This run uses the IHP SG13G2 PDK with a modified .lib file. The gates' delay, capacitance and power values were changed, so the results differ from those of the original IHP SG13G2. The other PDK files (.lef, .gds, wire RC) are unchanged.

**config.mk**
```make
export PLATFORM = ihp-sg13g2
export DESIGN_NAME = pipelined_adder
export DESIGN_NICKNAME = d
export VERILOG_FILES = /design/src/rtl/adder_pkg.sv /design/src/rtl/adder_slice.sv /design/src/rtl/fulladder.sv /design/src/rtl/pipelined_adder.sv
export SDC_FILE = /design/constraint.sdc
export NUM_CORES = 1
export LEC_CHECK = 0
export BUFFER_PORTS_ARGS = -buffer_cell sg13g2_buf_2
export CAP_MARGIN = 20
export CORE_ASPECT_RATIO = 1.75
export CORE_UTILIZATION = 30
export DETAILED_ROUTE_END_ITERATION = 10
export LIB_FILES = /design/modified/sg13g2_stdcell_typ_1p20V_25C.lib
export SYNTH_ARGS = -nofsm -noshare
export SYNTH_HDL_FRONTEND = slang
export SYNTH_SLANG_ARGS = --single-unit
```
**constraint.sdc**
```tcl
create_clock -name clk -period 5.8 [get_ports clk]
set_input_delay 0.58 -clock clk [delete_from_list [all_inputs] [get_ports clk]]
set_output_delay 0.58 -clock clk [all_outputs]
set_load 0.01 [all_outputs]
```
**src/rtl/adder_pkg.sv**
```systemverilog
// Shared encodings and flag bundle for the pipelined add/sub unit.
package adder_pkg;

    localparam logic ADD = 1'b0;
    localparam logic SUB = 1'b1;

    typedef struct packed {
        logic n;
        logic z;
        logic c;
        logic v;
    } alu_flags_t;

endpackage

```
**src/rtl/adder_slice.sv**
```systemverilog
// W-bit ripple adder slice built from full adders; combinational, no handshake.
// Also exposes the carry into the slice MSB so the top slice can derive signed overflow.
module adder_slice #(
    parameter int W = 8
) (
    input  logic [W-1:0] a,
    input  logic [W-1:0] b,
    input  logic         cin,
    output logic [W-1:0] sum,
    output logic         cout,
    output logic         c_msb_in
);

    logic [W:0] w_c;

    assign w_c[0] = cin;

    for (genvar i = 0; i < W; i++) begin : g_bit
        fulladder u_fa (
            .a    (a[i]),
            .b    (b[i]),
            .cin  (w_c[i]),
            .sum  (sum[i]),
            .cout (w_c[i+1])
        );
    end

    assign cout     = w_c[W];
    assign c_msb_in = w_c[W-1];

endmodule

```
**src/rtl/fulladder.sv**
```systemverilog
// One-bit full adder, the basic cell of every slice ripple chain; purely combinational.
module fulladder (
    input  logic a,
    input  logic b,
    input  logic cin,
    output logic sum,
    output logic cout
);

    assign sum  = a ^ b ^ cin;
    assign cout = (a & b) | (cin & (a ^ b));

endmodule

```
**src/rtl/pipelined_adder.sv**
```systemverilog
// Pipelined WIDTH-bit add/sub with NZCV flags, one WIDTH/STAGES slice per stage; latency STAGES cycles.
// Whole pipe freezes when the output is valid and not taken; in_ready = !out_valid | out_ready.
module pipelined_adder
    import adder_pkg::*;
#(
    parameter int WIDTH  = 32,
    parameter int STAGES = 4
) (
    input  logic             clk,
    input  logic             rst_n,
    input  logic             in_valid,
    output logic             in_ready,
    input  logic [WIDTH-1:0] a,
    input  logic [WIDTH-1:0] b,
    input  logic             cin,
    input  logic             op,
    output logic             out_valid,
    input  logic             out_ready,
    output logic [WIDTH-1:0] sum,
    output logic             flag_n,
    output logic             flag_z,
    output logic             flag_c,
    output logic             flag_v
);

    localparam int W = WIDTH / STAGES;

    logic             w_advance;
    logic [WIDTH-1:0] w_b_eff;
    logic             w_c0;
    alu_flags_t       w_flags;

    assign w_advance = !out_valid || out_ready;
    assign in_ready  = w_advance;

    // Subtraction is a + ~b + !cin, so a borrow-in of 1 removes the +1.
    assign w_b_eff = (op == ADD) ? b : ~b;
    assign w_c0    = (op == SUB) ? !cin : cin;

    for (genvar k = 0; k < STAGES; k++) begin : g_stage
        localparam int SMW = (k + 1) * W;

        logic [W-1:0]   w_sa;
        logic [W-1:0]   w_sb;
        logic [W-1:0]   w_ss;
        logic           w_ci;
        logic           w_co;
        logic           w_cm;
        logic           w_vld_in;
        logic           w_z_in;
        logic [SMW-1:0] w_sum_nxt;

        logic           r_vld;
        logic           r_carry;
        logic           r_z;
        logic [SMW-1:0] r_sum;

        if (k == 0) begin : g_head
            assign w_sa      = a[W-1:0];
            assign w_sb      = w_b_eff[W-1:0];
            assign w_ci      = w_c0;
            assign w_vld_in  = in_valid;
            assign w_z_in    = 1'b1;
            assign w_sum_nxt = w_ss;
        end else begin : g_body
            assign w_sa      = g_stage[k-1].g_skew.r_a[W-1:0];
            assign w_sb      = g_stage[k-1].g_skew.r_b[W-1:0];
            assign w_ci      = g_stage[k-1].r_carry;
            assign w_vld_in  = g_stage[k-1].r_vld;
            assign w_z_in    = g_stage[k-1].r_z;
            assign w_sum_nxt = {w_ss, g_stage[k-1].r_sum};
        end

        adder_slice #(
            .W (W)
        ) u_slice (
            .a        (w_sa),
            .b        (w_sb),
            .cin      (w_ci),
            .sum      (w_ss),
            .cout     (w_co),
            .c_msb_in (w_cm)
        );

        // Bubbles shift like real beats; only the valid bit tells them apart.
        always_ff @(posedge clk or negedge rst_n) begin
            if (!rst_n) begin
                r_vld   <= 1'b0;
                r_carry <= 1'b0;
                r_z     <= 1'b0;
                r_sum   <= '0;
            end else if (w_advance) begin
                r_vld   <= w_vld_in;
                r_carry <= w_co;
                r_z     <= w_z_in && (w_ss == '0);
                r_sum   <= w_sum_nxt;
            end
        end

        if (k < STAGES - 1) begin : g_skew
            localparam int SKW = WIDTH - (k + 1) * W;

            logic [SKW-1:0] w_a_nxt;
            logic [SKW-1:0] w_b_nxt;
            logic [SKW-1:0] r_a;
            logic [SKW-1:0] r_b;

            if (k == 0) begin : g_src_in
                assign w_a_nxt = a[WIDTH-1:W];
                assign w_b_nxt = w_b_eff[WIDTH-1:W];
            end else begin : g_src_prev
                assign w_a_nxt = g_stage[k-1].g_skew.r_a[SKW+W-1:W];
                assign w_b_nxt = g_stage[k-1].g_skew.r_b[SKW+W-1:W];
            end

            always_ff @(posedge clk or negedge rst_n) begin
                if (!rst_n) begin
                    r_a <= '0;
                    r_b <= '0;
                end else if (w_advance) begin
                    r_a <= w_a_nxt;
                    r_b <= w_b_nxt;
                end
            end
        end

        if (k == STAGES - 1) begin : g_tail
            logic r_v;

            always_ff @(posedge clk or negedge rst_n) begin
                if (!rst_n) begin
                    r_v <= 1'b0;
                end else if (w_advance) begin
                    r_v <= w_cm ^ w_co;
                end
            end
        end else begin : g_mid
            logic w_unused_cm;
            assign w_unused_cm = w_cm;
        end
    end

    assign out_valid = g_stage[STAGES-1].r_vld;
    assign sum       = g_stage[STAGES-1].r_sum;

    assign w_flags.n = g_stage[STAGES-1].r_sum[WIDTH-1];
    assign w_flags.z = g_stage[STAGES-1].r_z;
    assign w_flags.c = g_stage[STAGES-1].r_carry;
    assign w_flags.v = g_stage[STAGES-1].g_tail.r_v;

    assign flag_n = w_flags.n;
    assign flag_z = w_flags.z;
    assign flag_c = w_flags.c;
    assign flag_v = w_flags.v;

endmodule
```
**ihp-sg13g2_excerpts/config.mk**
```make
# Excerpt of ihp-sg13g2/config.mk
# A value set with ?= is a default, which the design's own settings replace.
export DONT_USE_CELLS += \
sg13g2_lgcp_1 \
sg13g2_sighold \
sg13g2_slgcp_1 \
sg13g2_dfrbp_2
export MIN_ROUTING_LAYER    ?= Metal2
export MAX_ROUTING_LAYER    ?= Metal5
```
**ihp-sg13g2_excerpts/tech.lef**
```lef
# Excerpt of ihp-sg13g2/lef/sg13g2_tech.lef
LAYER Metal1
  TYPE ROUTING ;
  DIRECTION HORIZONTAL ;
  PITCH 0.42 ;
  WIDTH 0.16 ;
END Metal1
LAYER Metal2
  TYPE ROUTING ;
  DIRECTION VERTICAL ;
  PITCH 0.48 ;
  WIDTH 0.20 ;
END Metal2
LAYER Metal3
  TYPE ROUTING ;
  DIRECTION HORIZONTAL ;
  PITCH 0.42 ;
  WIDTH 0.20 ;
END Metal3
LAYER Metal4
  TYPE ROUTING ;
  DIRECTION VERTICAL ;
  PITCH 0.48 ;
  WIDTH 0.20 ;
END Metal4
LAYER Metal5
  TYPE ROUTING ;
  DIRECTION HORIZONTAL ;
  PITCH 0.42 ;
  WIDTH 0.20 ;
END Metal5
# Excerpt of ihp-sg13g2/lef/sg13g2_stdcell.lef
SITE CoreSite
  CLASS CORE ;
  SIZE 0.48 BY 3.78 ;
END CoreSite
```
**ihp-sg13g2_excerpts/setRC.tcl**
```tcl
# Excerpt of ihp-sg13g2/setRC.tcl
# kohm/um and pF/um, for estimates until the routed wires are extracted.
set_layer_rc -layer Metal2 -resistance 2.53519E-03 -capacitance 1.69121E-04
set_layer_rc -layer Metal3 -resistance 1.54329E-03 -capacitance 1.82832E-04
set_layer_rc -layer Metal4 -resistance 6.31424E-04 -capacitance 1.66454E-04
set_layer_rc -layer Metal5 -resistance 6.84051E-04 -capacitance 8.57431E-05
set_wire_rc -signal -resistance 2.07259E-03 -capacitance 1.73072E-04
set_wire_rc -clock -resistance 2.48603E-03 -capacitance 1.44812E-04
```
**ihp-sg13g2_excerpts/modified/cells.lib**
```liberty
/* Modified .lib (not the original IHP SG13G2 values) */
/* Excerpt of the modified library that the flow read. It holds, for a selection of cell families,
   the type with the most instances after synthesis. Some cells of the worst setup path after
   synthesis are included. Some of that path's arcs have their delay table, with only the index
   points near the path's slews and loads. Where several tables fit an arc's edges, the slowest sets
   its delay; tables that set no delay on this path are left out. The other tables are samples, cut
   to their first index points. Everything else is left out. */
/* /design/modified/sg13g2_stdcell_typ_1p20V_25C.lib (modified) */
library (sg13g2_stdcell_typ_1p20V_25C) {
  delay_model : table_lookup;
  capacitive_load_unit (1,pf);
  leakage_power_unit : "1pW";
  time_unit : "1ns";
  voltage_unit : "1V";
  input_threshold_pct_fall : 50;
  input_threshold_pct_rise : 50;
  nom_voltage : 1.2;
  output_threshold_pct_fall : 50;
  output_threshold_pct_rise : 50;
  slew_lower_threshold_pct_fall : 20;
  slew_lower_threshold_pct_rise : 20;
  slew_upper_threshold_pct_fall : 80;
  slew_upper_threshold_pct_rise : 80;
  power_lut_template (POWER_7x7ds1) {
    variable_1 : input_transition_time;
    variable_2 : total_output_net_capacitance;
  }
  lu_table_template (TIMING_DELAY_7x7ds1) {
    variable_1 : input_net_transition;
    variable_2 : total_output_net_capacitance;
  }
  power_lut_template (passive_POWER_7x1ds1) {
    variable_1 : input_transition_time;
  }
  cell (sg13g2_a21o_2) {
    area : 14.5152;
    pin (X) {
      direction : "output";
      function : "((A1*A2)+B1)";
      max_capacitance : 0.6;
      timing () {
        related_pin : "B1";
        timing_sense : positive_unate;
        timing_type : combinational;
        when : "(A1 * !A2)";
        cell_fall (TIMING_DELAY_7x7ds1) {
          index_1 ("0.0186, 0.0966, 0.174");
          index_2 ("0.001, 0.0468");
          values ( \
            "0.125001, 0.208425", \
            "0.161936, 0.245717", \
            "0.192444, 0.277491" \
          );
        }
      }
    }
    pin (A1) {
      direction : "input";
      capacitance : 0.00336253;
    }
    pin (A2) {
      direction : "input";
      capacitance : 0.00335516;
    }
    pin (B1) {
      direction : "input";
      capacitance : 0.00318829;
    }
  }
  cell (sg13g2_a21oi_1) {
    area : 9.072;
    cell_leakage_power : 206.059;
    pin (Y) {
      direction : "output";
      function : "!((A1*A2)+B1)";
      max_capacitance : 0.3;
    }
    pin (A1) {
      direction : "input";
      capacitance : 0.00349615;
    }
    pin (A2) {
      direction : "input";
      capacitance : 0.00353741;
    }
    pin (B1) {
      direction : "input";
      capacitance : 0.00333882;
    }
  }
  cell (sg13g2_and2_1) {
    area : 9.072;
    cell_leakage_power : 199.535;
    pin (X) {
      direction : "output";
      function : "(A*B)";
      max_capacitance : 0.3;
      timing () {
        related_pin : "A";
        timing_sense : positive_unate;
        timing_type : combinational;
        cell_fall (TIMING_DELAY_7x7ds1) {
          index_1 ("0.0186, 0.0966");
          index_2 ("0.001, 0.0234");
          values ( \
            "0.109378, 0.217858", \
            "0.174479, 0.285663" \
          );
        }
      }
    }
    pin (A) {
      direction : "input";
      capacitance : 0.00294937;
    }
    pin (B) {
      direction : "input";
      capacitance : 0.0029419;
    }
  }
  cell (sg13g2_buf_1) {
    area : 7.2576;
    cell_leakage_power : 151.134;
    pin (X) {
      direction : "output";
      function : "A";
      max_capacitance : 0.3;
    }
    pin (A) {
      direction : "input";
      capacitance : 0.00237656;
    }
  }
  cell (sg13g2_buf_4) {
    area : 14.5152;
    pin (X) {
      direction : "output";
      function : "A";
      max_capacitance : 1.2;
      timing () {
        related_pin : "A";
        timing_sense : positive_unate;
        timing_type : combinational;
        cell_fall (TIMING_DELAY_7x7ds1) {
          index_1 ("0.0186, 0.0966");
          index_2 ("0.001, 0.0936");
          values ( \
            "0.0917936, 0.18617", \
            "0.146772, 0.242631" \
          );
        }
      }
    }
    pin (A) {
      direction : "input";
      capacitance : 0.00388726;
    }
  }
  cell (sg13g2_dfrbpq_1) {
    area : 48.9888;
    cell_leakage_power : 658.566;
    pin (Q) {
      direction : "output";
      function : "IQ";
      max_capacitance : 0.3;
      timing () {
        related_pin : "CLK";
        timing_sense : non_unate;
        timing_type : rising_edge;
        cell_rise (TIMING_DELAY_7x7ds1) {
          index_1 ("0.0186, 0.0966, 0.174");
          index_2 ("0.001, 0.0234");
          values ( \
            "0.253225, 0.358921", \
            "0.31409, 0.420717", \
            "0.355674, 0.462105" \
          );
        }
      }
    }
    pin (CLK) {
      direction : "input";
      capacitance : 0.00310204;
      internal_power () {
        rise_power (passive_POWER_7x1ds1) {
          index_1 ("0.0186, 0.0966");
          values ( \
            "0.0100526, 0.00970106" \
          );
        }
      }
    }
    pin (D) {
      direction : "input";
      capacitance : 0.00158997;
    }
    pin (RESET_B) {
      direction : "input";
      capacitance : 0.00569706;
    }
    ff (IQ,IQN) {
      clear : "RESET_B'";
      clocked_on : "CLK";
      next_state : "D";
    }
  }
  cell (sg13g2_inv_1) {
    area : 5.4432;
    cell_leakage_power : 120.966;
    pin (Y) {
      direction : "output";
      function : "!(A)";
      max_capacitance : 0.3;
      timing () {
        related_pin : "A";
        timing_sense : negative_unate;
        timing_type : combinational;
        cell_rise (TIMING_DELAY_7x7ds1) {
          index_1 ("0.0186, 0.0966, 0.174");
          index_2 ("0.001, 0.0234, 0.039");
          values ( \
            "0.0335205, 0.138382, 0.208863", \
            "0.0649284, 0.207628, 0.280917", \
            "0.0806187, 0.262479, 0.344316" \
          );
        }
      }
    }
    pin (A) {
      direction : "input";
      capacitance : 0.00263805;
    }
  }
  cell (sg13g2_mux2_1) {
    area : 18.144;
    cell_leakage_power : 315.314;
    pin (X) {
      direction : "output";
      function : "(!S*A0)+(S*A1)";
      max_capacitance : 0.3;
      timing () {
        related_pin : "A1";
        timing_sense : positive_unate;
        timing_type : combinational;
        cell_rise (TIMING_DELAY_7x7ds1) {
          index_1 ("0.174, 0.3294");
          index_2 ("0.001, 0.0234");
          values ( \
            "0.24112, 0.385796", \
            "0.299477, 0.454296" \
          );
        }
      }
      internal_power () {
        related_pin : "S";
        rise_power (POWER_7x7ds1) {
          index_1 ("0.0186, 0.0966, 0.174");
          index_2 ("0.001, 0.0234");
          values ( \
            "0.00962138, 0.0100248", \
            "0.00952456, 0.00990753", \
            "0.00949148, 0.00979941" \
          );
        }
      }
    }
    pin (A0) {
      direction : "input";
      capacitance : 0.00364252;
    }
    pin (A1) {
      direction : "input";
      capacitance : 0.00377884;
    }
    pin (S) {
      direction : "input";
      capacitance : 0.00661591;
    }
  }
  cell (sg13g2_nand2_1) {
    area : 7.2576;
    cell_leakage_power : 181.99;
    pin (Y) {
      direction : "output";
      function : "!(A*B)";
      max_capacitance : 0.3;
      timing () {
        related_pin : "A";
        timing_sense : negative_unate;
        timing_type : combinational;
        cell_rise (TIMING_DELAY_7x7ds1) {
          index_1 ("0.0186, 0.0966");
          index_2 ("0.001, 0.0234");
          values ( \
            "0.027716, 0.10597", \
            "0.0533208, 0.158006" \
          );
        }
      }
    }
    pin (A) {
      direction : "input";
      capacitance : 0.00300137;
    }
    pin (B) {
      direction : "input";
      capacitance : 0.00309724;
    }
  }
  cell (sg13g2_nor2_1) {
    area : 7.2576;
    cell_leakage_power : 121.898;
    pin (Y) {
      direction : "output";
      function : "!(A+B)";
      max_capacitance : 0.3;
    }
    pin (A) {
      direction : "input";
      capacitance : 0.00377044;
    }
    pin (B) {
      direction : "input";
      capacitance : 0.00361963;
    }
  }
  cell (sg13g2_nor4_1) {
    area : 10.8864;
    pin (Y) {
      direction : "output";
      function : "!(A+B+C+D)";
      max_capacitance : 0.3;
      timing () {
        related_pin : "D";
        timing_sense : negative_unate;
        timing_type : combinational;
        cell_fall (TIMING_DELAY_7x7ds1) {
          index_1 ("0.174, 0.3294");
          index_2 ("0.001, 0.0234");
          values ( \
            "0.0731621, 0.179413", \
            "0.0922952, 0.239163" \
          );
        }
      }
    }
    pin (A) {
      direction : "input";
      capacitance : 0.00370357;
    }
    pin (B) {
      direction : "input";
      capacitance : 0.00372372;
    }
    pin (C) {
      direction : "input";
      capacitance : 0.00368569;
    }
    pin (D) {
      direction : "input";
      capacitance : 0.00351241;
    }
  }
  cell (sg13g2_o21ai_1) {
    area : 9.072;
    cell_leakage_power : 196.292;
    pin (Y) {
      direction : "output";
      function : "!((A1+A2)*B1)";
      max_capacitance : 0.3;
      timing () {
        related_pin : "A1";
        timing_sense : negative_unate;
        timing_type : combinational;
        cell_rise (TIMING_DELAY_7x7ds1) {
          index_1 ("0.0186, 0.0966");
          index_2 ("0.001, 0.0234, 0.039");
          values ( \
            "0.0741941, 0.248226, 0.367392", \
            "0.105837, 0.284196, 0.403676" \
          );
        }
      }
    }
    pin (A1) {
      direction : "input";
      capacitance : 0.00384357;
    }
    pin (A2) {
      direction : "input";
      capacitance : 0.00380828;
    }
    pin (B1) {
      direction : "input";
      capacitance : 0.00365898;
    }
  }
  cell (sg13g2_or2_1) {
    area : 9.072;
    cell_leakage_power : 148.215;
    pin (X) {
      direction : "output";
      function : "(A+B)";
      max_capacitance : 0.3;
    }
    pin (A) {
      direction : "input";
      capacitance : 0.00234531;
    }
    pin (B) {
      direction : "input";
      capacitance : 0.00218226;
    }
  }
  cell (sg13g2_or4_2) {
    area : 16.3296;
    pin (X) {
      direction : "output";
      function : "(A+B+C+D)";
      max_capacitance : 0.6;
      timing () {
        related_pin : "B";
        timing_sense : positive_unate;
        timing_type : combinational;
        cell_fall (TIMING_DELAY_7x7ds1) {
          index_1 ("0.0186, 0.0966");
          index_2 ("0.001, 0.0468, 0.078");
          values ( \
            "0.371827, 0.544728, 0.618903", \
            "0.415341, 0.588132, 0.661986" \
          );
        }
      }
    }
    pin (A) {
      direction : "input";
      capacitance : 0.00243952;
    }
    pin (B) {
      direction : "input";
      capacitance : 0.00237037;
    }
    pin (C) {
      direction : "input";
      capacitance : 0.00234032;
    }
    pin (D) {
      direction : "input";
      capacitance : 0.00225916;
    }
  }
  cell (sg13g2_xnor2_1) {
    area : 14.5152;
    cell_leakage_power : 233.72;
    pin (Y) {
      direction : "output";
      function : "!(A^B)";
      max_capacitance : 0.3;
      timing () {
        related_pin : "A";
        timing_sense : positive_unate;
        timing_type : combinational;
        when : "B";
        cell_rise (TIMING_DELAY_7x7ds1) {
          index_1 ("0.174, 0.3294");
          index_2 ("0.001, 0.0234");
          values ( \
            "0.221436, 0.345467", \
            "0.275658, 0.403608" \
          );
        }
      }
      internal_power () {
        related_pin : "B";
        rise_power (POWER_7x7ds1) {
          index_1 ("0.0186, 0.0966, 0.174");
          index_2 ("0.001, 0.0234");
          values ( \
            "0.00970469, 0.00966435", \
            "0.00929331, 0.00948565", \
            "0.00930012, 0.00950265" \
          );
        }
      }
    }
    pin (A) {
      direction : "input";
      capacitance : 0.00624019;
    }
    pin (B) {
      direction : "input";
      capacitance : 0.00564802;
    }
  }
}
```
(results with the modified .lib)
Yosys cells after proc, flatten, opt, wreduce, memory -nomap -nowiden
Cells that the tools add are included.
Widths: inputs -> output; s select.
- $add $sub $neg: 0
- divide/modulo/power cells: 0
- $mul: 0
- reductions and logical operators: 10
- $lt $le $gt $ge: 0
- multiplexer cells: 2
- shifts and indexed selects: 0
- eq/ne operators: 0
- bitwise operators: 162
- operators by type and width (operator ; number):
    $xor 1x1->1 ; 65
    $and 1x1->1 ; 64
    $logic_not 8->1 ; 4
    $mux 32 ; 1
    $not 32->32 ; 1
    $or 1x1->1 ; 32
    $logic_and 1x1->1 ; 3
    $logic_not 1->1 ; 2
    $logic_or 1x1->1 ; 1
    $mux 1 ; 1
- RAM bits: 0
- bits in latches: 0
- bits of input ports: 70
- memories: 0
- memory bits (read-only): 0
- word-level logic and storage cells: 197
- register bits: 189

Longest topological paths before layout
- depth after elaboration: 19
- mapped depth: 11
- gate-level depth less buffers: 9

By module
From an unflattened synthesis, not the netlist that was laid out.
- cells, all modules: 648
- area, all modules: 15770.8 um^2
- by module, submodules not included (module ; area an instance (um^2) ; instances ; cells each):
    pipelined_adder ; 14087.0 ; 1 ; 488
    fulladder ; 52.6 ; 32 ; 5

Least setup slack after synthesis
No wires, ideal clock.
- path type: input -> register
- from: input port a[0]
- to: register g_stage[0].r_sum[7]
- data required time: 5588 ps
- arrival: 2735 ps
- buffers on the path: 2
- path slack: 2853 ps
- stages: 11
- path through: buf_16 > nor2b_2 > nor4_2 > nor4_1 > or4_2 > buf_4 > a21o_2 > and2_1 > a221oi_1 > xnor2_1 > mux2_1
- longest elaborated chain between the ends: 16
- ends and longest elaborated chain (element ; RTL line ; source):
    from (decl) ; pipelined_adder.sv:13 ; input logic [WIDTH-1:0] a,
    $xor 1x1->1 ; fulladder.sv:11 ; assign cout = (a & b) | (cin & (a ^ b));
    $and 1x1->1 ; fulladder.sv:11 ;
    $or 1x1->1 (*) ; fulladder.sv:11 ;
    $and 1x1->1 (*) ; fulladder.sv:11 ;
    $or 1x1->1 (*) ; fulladder.sv:11 ;
    $and 1x1->1 (*) ; fulladder.sv:11 ;
    $or 1x1->1 (*) ; fulladder.sv:11 ;
    $and 1x1->1 (*) ; fulladder.sv:11 ;
    $or 1x1->1 (*) ; fulladder.sv:11 ;
    $and 1x1->1 (*) ; fulladder.sv:11 ;
    $or 1x1->1 (*) ; fulladder.sv:11 ;
    $and 1x1->1 (*) ; fulladder.sv:11 ;
    $or 1x1->1 (*) ; fulladder.sv:11 ;
    $and 1x1->1 (*) ; fulladder.sv:11 ;
    $or 1x1->1 (*) ; fulladder.sv:11 ;
    $xor 1x1->1 (*) ; fulladder.sv:10 ; assign sum = a ^ b ^ cin;
    to (signal assigned) ; pipelined_adder.sv:96 ; r_sum <= w_sum_nxt;
    to (decl) ; pipelined_adder.sv:56 ; logic [SMW-1:0] r_sum;
Every way passes the cells marked *; elsewhere a longest branch is shown, timed or not.
A chain may end at the register's enable or synchronous reset.

Worst setup path in the final report
- from: register g_stage[3].r_vld, in the netlist out_valid
- to: output port in_ready
- longest elaborated chain between the ends: 2
- ends and longest elaborated chain (element ; RTL line ; source):
    from (decl) ; pipelined_adder.sv:53 ; logic r_vld;
    from (signal assigned) ; pipelined_adder.sv:93 ; r_vld <= w_vld_in;
    $logic_not 1->1 ; pipelined_adder.sv:33 ; assign w_advance = !out_valid || out_ready;
    $logic_or 1x1->1 ; pipelined_adder.sv:33 ;
    to (decl) ; pipelined_adder.sv:12 ; output logic in_ready,
Every way passes these cells.

Use of the excerpt's cells after synthesis
- instances and area (library cell ; number ; area of all instances (um^2)):
    dfrbpq_1 ; 189 ; 9258.9
    mux2_1 ; 128 ; 2322.4
    xnor2_1 ; 72 ; 1045.1
    nand2_1 ; 68 ; 493.5
    o21ai_1 ; 64 ; 580.6
    nor2_1 ; 53 ; 384.7
    a21oi_1 ; 51 ; 462.7
    buf_1 ; 49 ; 355.6
    inv_1 ; 14 ; 76.2
    nor4_1 ; 10 ; 108.9
    and2_1 ; 10 ; 90.7
    or2_1 ; 7 ; 63.5
    buf_4 ; 4 ; 58.1
    or4_2 ; 1 ; 16.3
    a21o_2 ; 1 ; 14.5
    types not in the excerpt (24) ; 125 ; 1609.1
    all cells ; 846 ; 16940.8

Cell delays on the worst setup path before layout
No wires, ideal clock.
- path type: input -> register
- arrival at the input port: 0.5800 ns
- arcs (library cell ; pins ; edge in and out ; slew at the input (ns) ; fanout ; output load (pF) ; cell delay (ns) ; output arrival (ns)):
    buf_16 ; A -> X ; fall -> fall ; 0.0000 ; 6 ; 0.0249 ; 0.0860 ; 0.6660
    nor2b_2 ; B_N -> Y ; fall -> fall ; 0.0295 ; 1 ; 0.0070 ; 0.0938 ; 0.7598
    nor4_2 ; C -> Y ; fall -> rise ; 0.0328 ; 3 ; 0.0111 ; 0.1767 ; 0.9365
    nor4_1 ; D -> Y ; rise -> fall ; 0.1748 ; 2 ; 0.0094 ; 0.1134 ; 1.0500
    or4_2 ; B -> X ; fall -> fall ; 0.0784 ; 1 ; 0.0037 ; 0.4155 ; 1.4654
    buf_4 ; A -> X ; fall -> fall ; 0.0872 ; 5 ; 0.0159 ; 0.1556 ; 1.6210
    a21o_2 ; B1 -> X ; fall -> fall ; 0.0433 ; 5 ; 0.0153 ; 0.1628 ; 1.7837
    and2_1 ; A -> X ; fall -> fall ; 0.0529 ; 1 ; 0.0034 ; 0.1499 ; 1.9337
    a221oi_1 ; B2 -> Y ; fall -> rise ; 0.0543 ; 3 ; 0.0137 ; 0.2528 ; 2.1865
    xnor2_1 ; A -> Y ; rise -> rise ; 0.2573 ; 2 ; 0.0078 ; 0.2887 ; 2.4752
    mux2_1 ; A1 -> X ; rise -> rise ; 0.2135 ; 1 ; 0.0016 ; 0.2598 ; 2.7349
- arrival: 2.7349 ns
- data required time: 5.5876 ns
- path slack: 2.8527 ns

(results with the modified .lib)
==> reports/metrics.yaml <==
status: "finished, violations left"
violations: "fanout limit"
setup_ws_ps: 2520
grt_pass1_wl_um: 46000
ios: 108
setup.worst_path.start_class: "flip-flop"
netlist_top_cells_area: "dfrbpq_1 (55%), mux2_1 (14%), xnor2_1 (6.2%)"
hold_class: "flip-flop to flip-flop"
cts-root-buf: "buf_16"
avgSynthCellArea_um2: 20.0
drt-total-wl_um: 30100
cp_max_fo: 8
metal3_usage_pct: 7.18
place_congestion: 0.472
finalHoldViolations: 0
required_ps: 5220
die_area_um2: 75000
die_h_um: 349
synthFlopType: "dfrbpq_1"
cts_setup_buffers: 0
path_cells: "nor2b_1 -> inv_1 -> buf_1 -> buf_1 -> buf_2"
synth_top_area_share_pct: 54.7
fmax_mhz: 305
dr.pass1.iters: 4
wl_per_cell_um: 29.4
min_period_over_period_pct: 56.5
nNetsFinal: 1093
final_core_util_pct: 36.2
grt_max_degree: 17
metal2_usage_pct: 14.8
grt_overflow_total: 0
drc: 0
synthMuxAreaShare_pct: 13.9
rows: 82
drv_fanout: 1
drt_iter0_drc: 267
postSynthNetCount: 916
drive_above_1_share_pct: 16.5
slowest_delay_ps: 490
dieWidth_um: 215
fin_tns_setup_ps: 0
ir_drop_v: 0.00229
path_class: "flip-flop to output port"
p_leak_nw: 5730
yosys_warnings: 1
synth_compound_area_share_pct: 8.05
cts_buffers: 49
top_usage_layer: "Metal2"
relSlewSlack_pct: 79.5
synth-xor-area-share_pct: 7.97
crit_buf_inv: 4
grt_pass1_vias: 6519
clock_path_buffers: 3
port_buffers: 107
via_count: 6340
ant_nets: 0
viasPerCell: 6.19
arrival_ps: 2700
p_per_area_nw_per_um2: 290
slew_viol_final: 0
groute.usage.overall_pct: 5.41
rsz0062_at_grt: "no"
hpwlAfterDp_um: 24100
setup_viol: 0
clk_transition_reported_paths_ps: 30
skew_ps: 17.8
core_region_area_um2: 55500
cts_resized: 0
fin_crit_ps: 3280
antenna_found_initial: 0
syn_inst: 846
synth_cell_types: 39
synth_largest_area_cell: "dfrbpq_1"
synth_comb_area_leader: "multiplexers"
maxCapViolCount: 0
nWellTaps: 0
clock-sinks: 189
diodes: 0
path_common_cell: "buf_1"
finalPower_mw: 5.84
use_metal4_pct: 0.408
place_ws_ps: 2470
synthSimpleGateAreaFrac_pct: 11.2
worstMarginPinSlew_ps: 514
start_util_pct: 30.5
htree_levels: 5
area_growth_pct: 18.7
endpoint_kind: "output port"
clk_latency_ps: 470
worst_path_max_delay_cell: "inv_1"
synth_area_um2: 16900
cts_tree: "built"
synth_seq_cells: 189
cts_hold_buf: 0
yosysSeqAreaShare_pct: 54.7
path_delay_family: "buffers and inverters"
report_power, final:
group	switching [mW]	internal [mW]	total [mW]
combinational	0.693	0.772	1.47
sequential	0.289	2.30	2.59
clock	0.486	1.29	1.79
total	1.47	4.37	5.84
metal layers:
layer	wire length, µm	vias up
Metal4	1240	0
Metal5	0	-
Metal2	17800	2824
Metal1	-	3422
Metal3	11100	94
worst reg2reg max path, stage delays in order, from the launching register on:
cell,delay (ps)
dfrbpq_1,290
nor2b_1,430
buf_1,420
buf_1,400
buf_1,360
buf_1,430
mux2_1,450
through the flow:
stage          area, µm²  instances  hold WS (ps)
6_report           20100       1024           444
5_1_grt            20100       1024           385
4_1_cts            20100       1024           401
3_5_place_dp       17900        972           432
3_3_place_gp       17900        972           425
2_1_floorplan      16900        846           412
cell families after synthesis:
group | after synthesis
simple gates | 220
flops | 189
xor+xnor | 93
compound gates | 140
mux | 129
buf+inv | 75
registers in the layout (all words and copies together) (netlist names), 3 cells and up:
name / flops
sum: 32
g_stage.r_carry: 3
g_stage.r_z: 3
g_stage.g_skew.r_b: 48
g_stage.r_sum: 48
g_stage.g_skew.r_a: 48
g_stage.r_vld: 3
worst paths after layout:
kind	start	end	slack, ps	cells after the start
worst max-delay path	out_valid	in_ready	2520	5
worst min-delay path	g_stage[0].g_skew.r_b[12]	g_stage[1].g_skew.r_b[4]	440	2
worst max register to register	out_valid	g_stage[1].r_sum[7]	2790	6
worst min register to register	g_stage[0].g_skew.r_b[12]	g_stage[1].g_skew.r_b[4]	440	2
max in group asynchronous	rst_n	g_stage[0].g_skew.r_a[22]	3550	5
min in group asynchronous	rst_n	g_stage[1].r_sum[14]	580	1
layout by cell type, fill, tap and decap left out, types with 2 or more instances in the layout:
| cell | count |
|---|---|
| dfrbpq_1 | 189 |
| mux2_1 | 128 |
| buf_2 | 110 |
| buf_1 | 79 |
| xnor2_1 | 72 |
| nand2_1 | 68 |
| o21ai_1 | 64 |
| nor2_1 | 53 |
| a21oi_1 | 51 |
| buf_16 | 49 |
| xor2_1 | 21 |
| inv_1 | 14 |
| nor3_1 | 14 |
| nor2b_1 | 12 |
| nand2b_1 | 12 |
| nand3_1 | 12 |
| and2_1 | 10 |
| nor4_1 | 10 |
| a21o_1 | 9 |
| a221oi_1 | 8 |
| a22oi_1 | 7 |
| or2_1 | 7 |
| nand3b_1 | 5 |
| or3_1 | 3 |
| nor4_2 | 2 |
| and3_1 | 2 |
| nand4_1 | 2 |
final cells by class:
class,count,area [µm²]
clock buffers,52,2250
flip-flops and latches,189,9260
repair buffers,186,1540
inverters,15,87.1
multi-input cells,582,6970
fillers,3435,35400
cell usage after synthesis, types with 2 or more instances:
cell type and instances:
and2_1 10, o21ai_1 64, or2_1 7, a21o_1 9, buf_8 5, mux2_1 128
nor4_2 2, nor4_1 10, nor3_1 14, buf_4 4, buf_16 2, inv_1 14
nand2b_1 12, dfrbpq_1 189, nor2_1 53, nor2b_1 12, and3_1 2, a21oi_1 51
buf_1 49, or3_1 3, a221oi_1 8, nand3b_1 5, nand4_1 2, xor2_1 21
nand3_1 12, a22oi_1 7, nand2_1 68, xnor2_1 72
No activity file was read; power rests on OpenSTA's default activity.
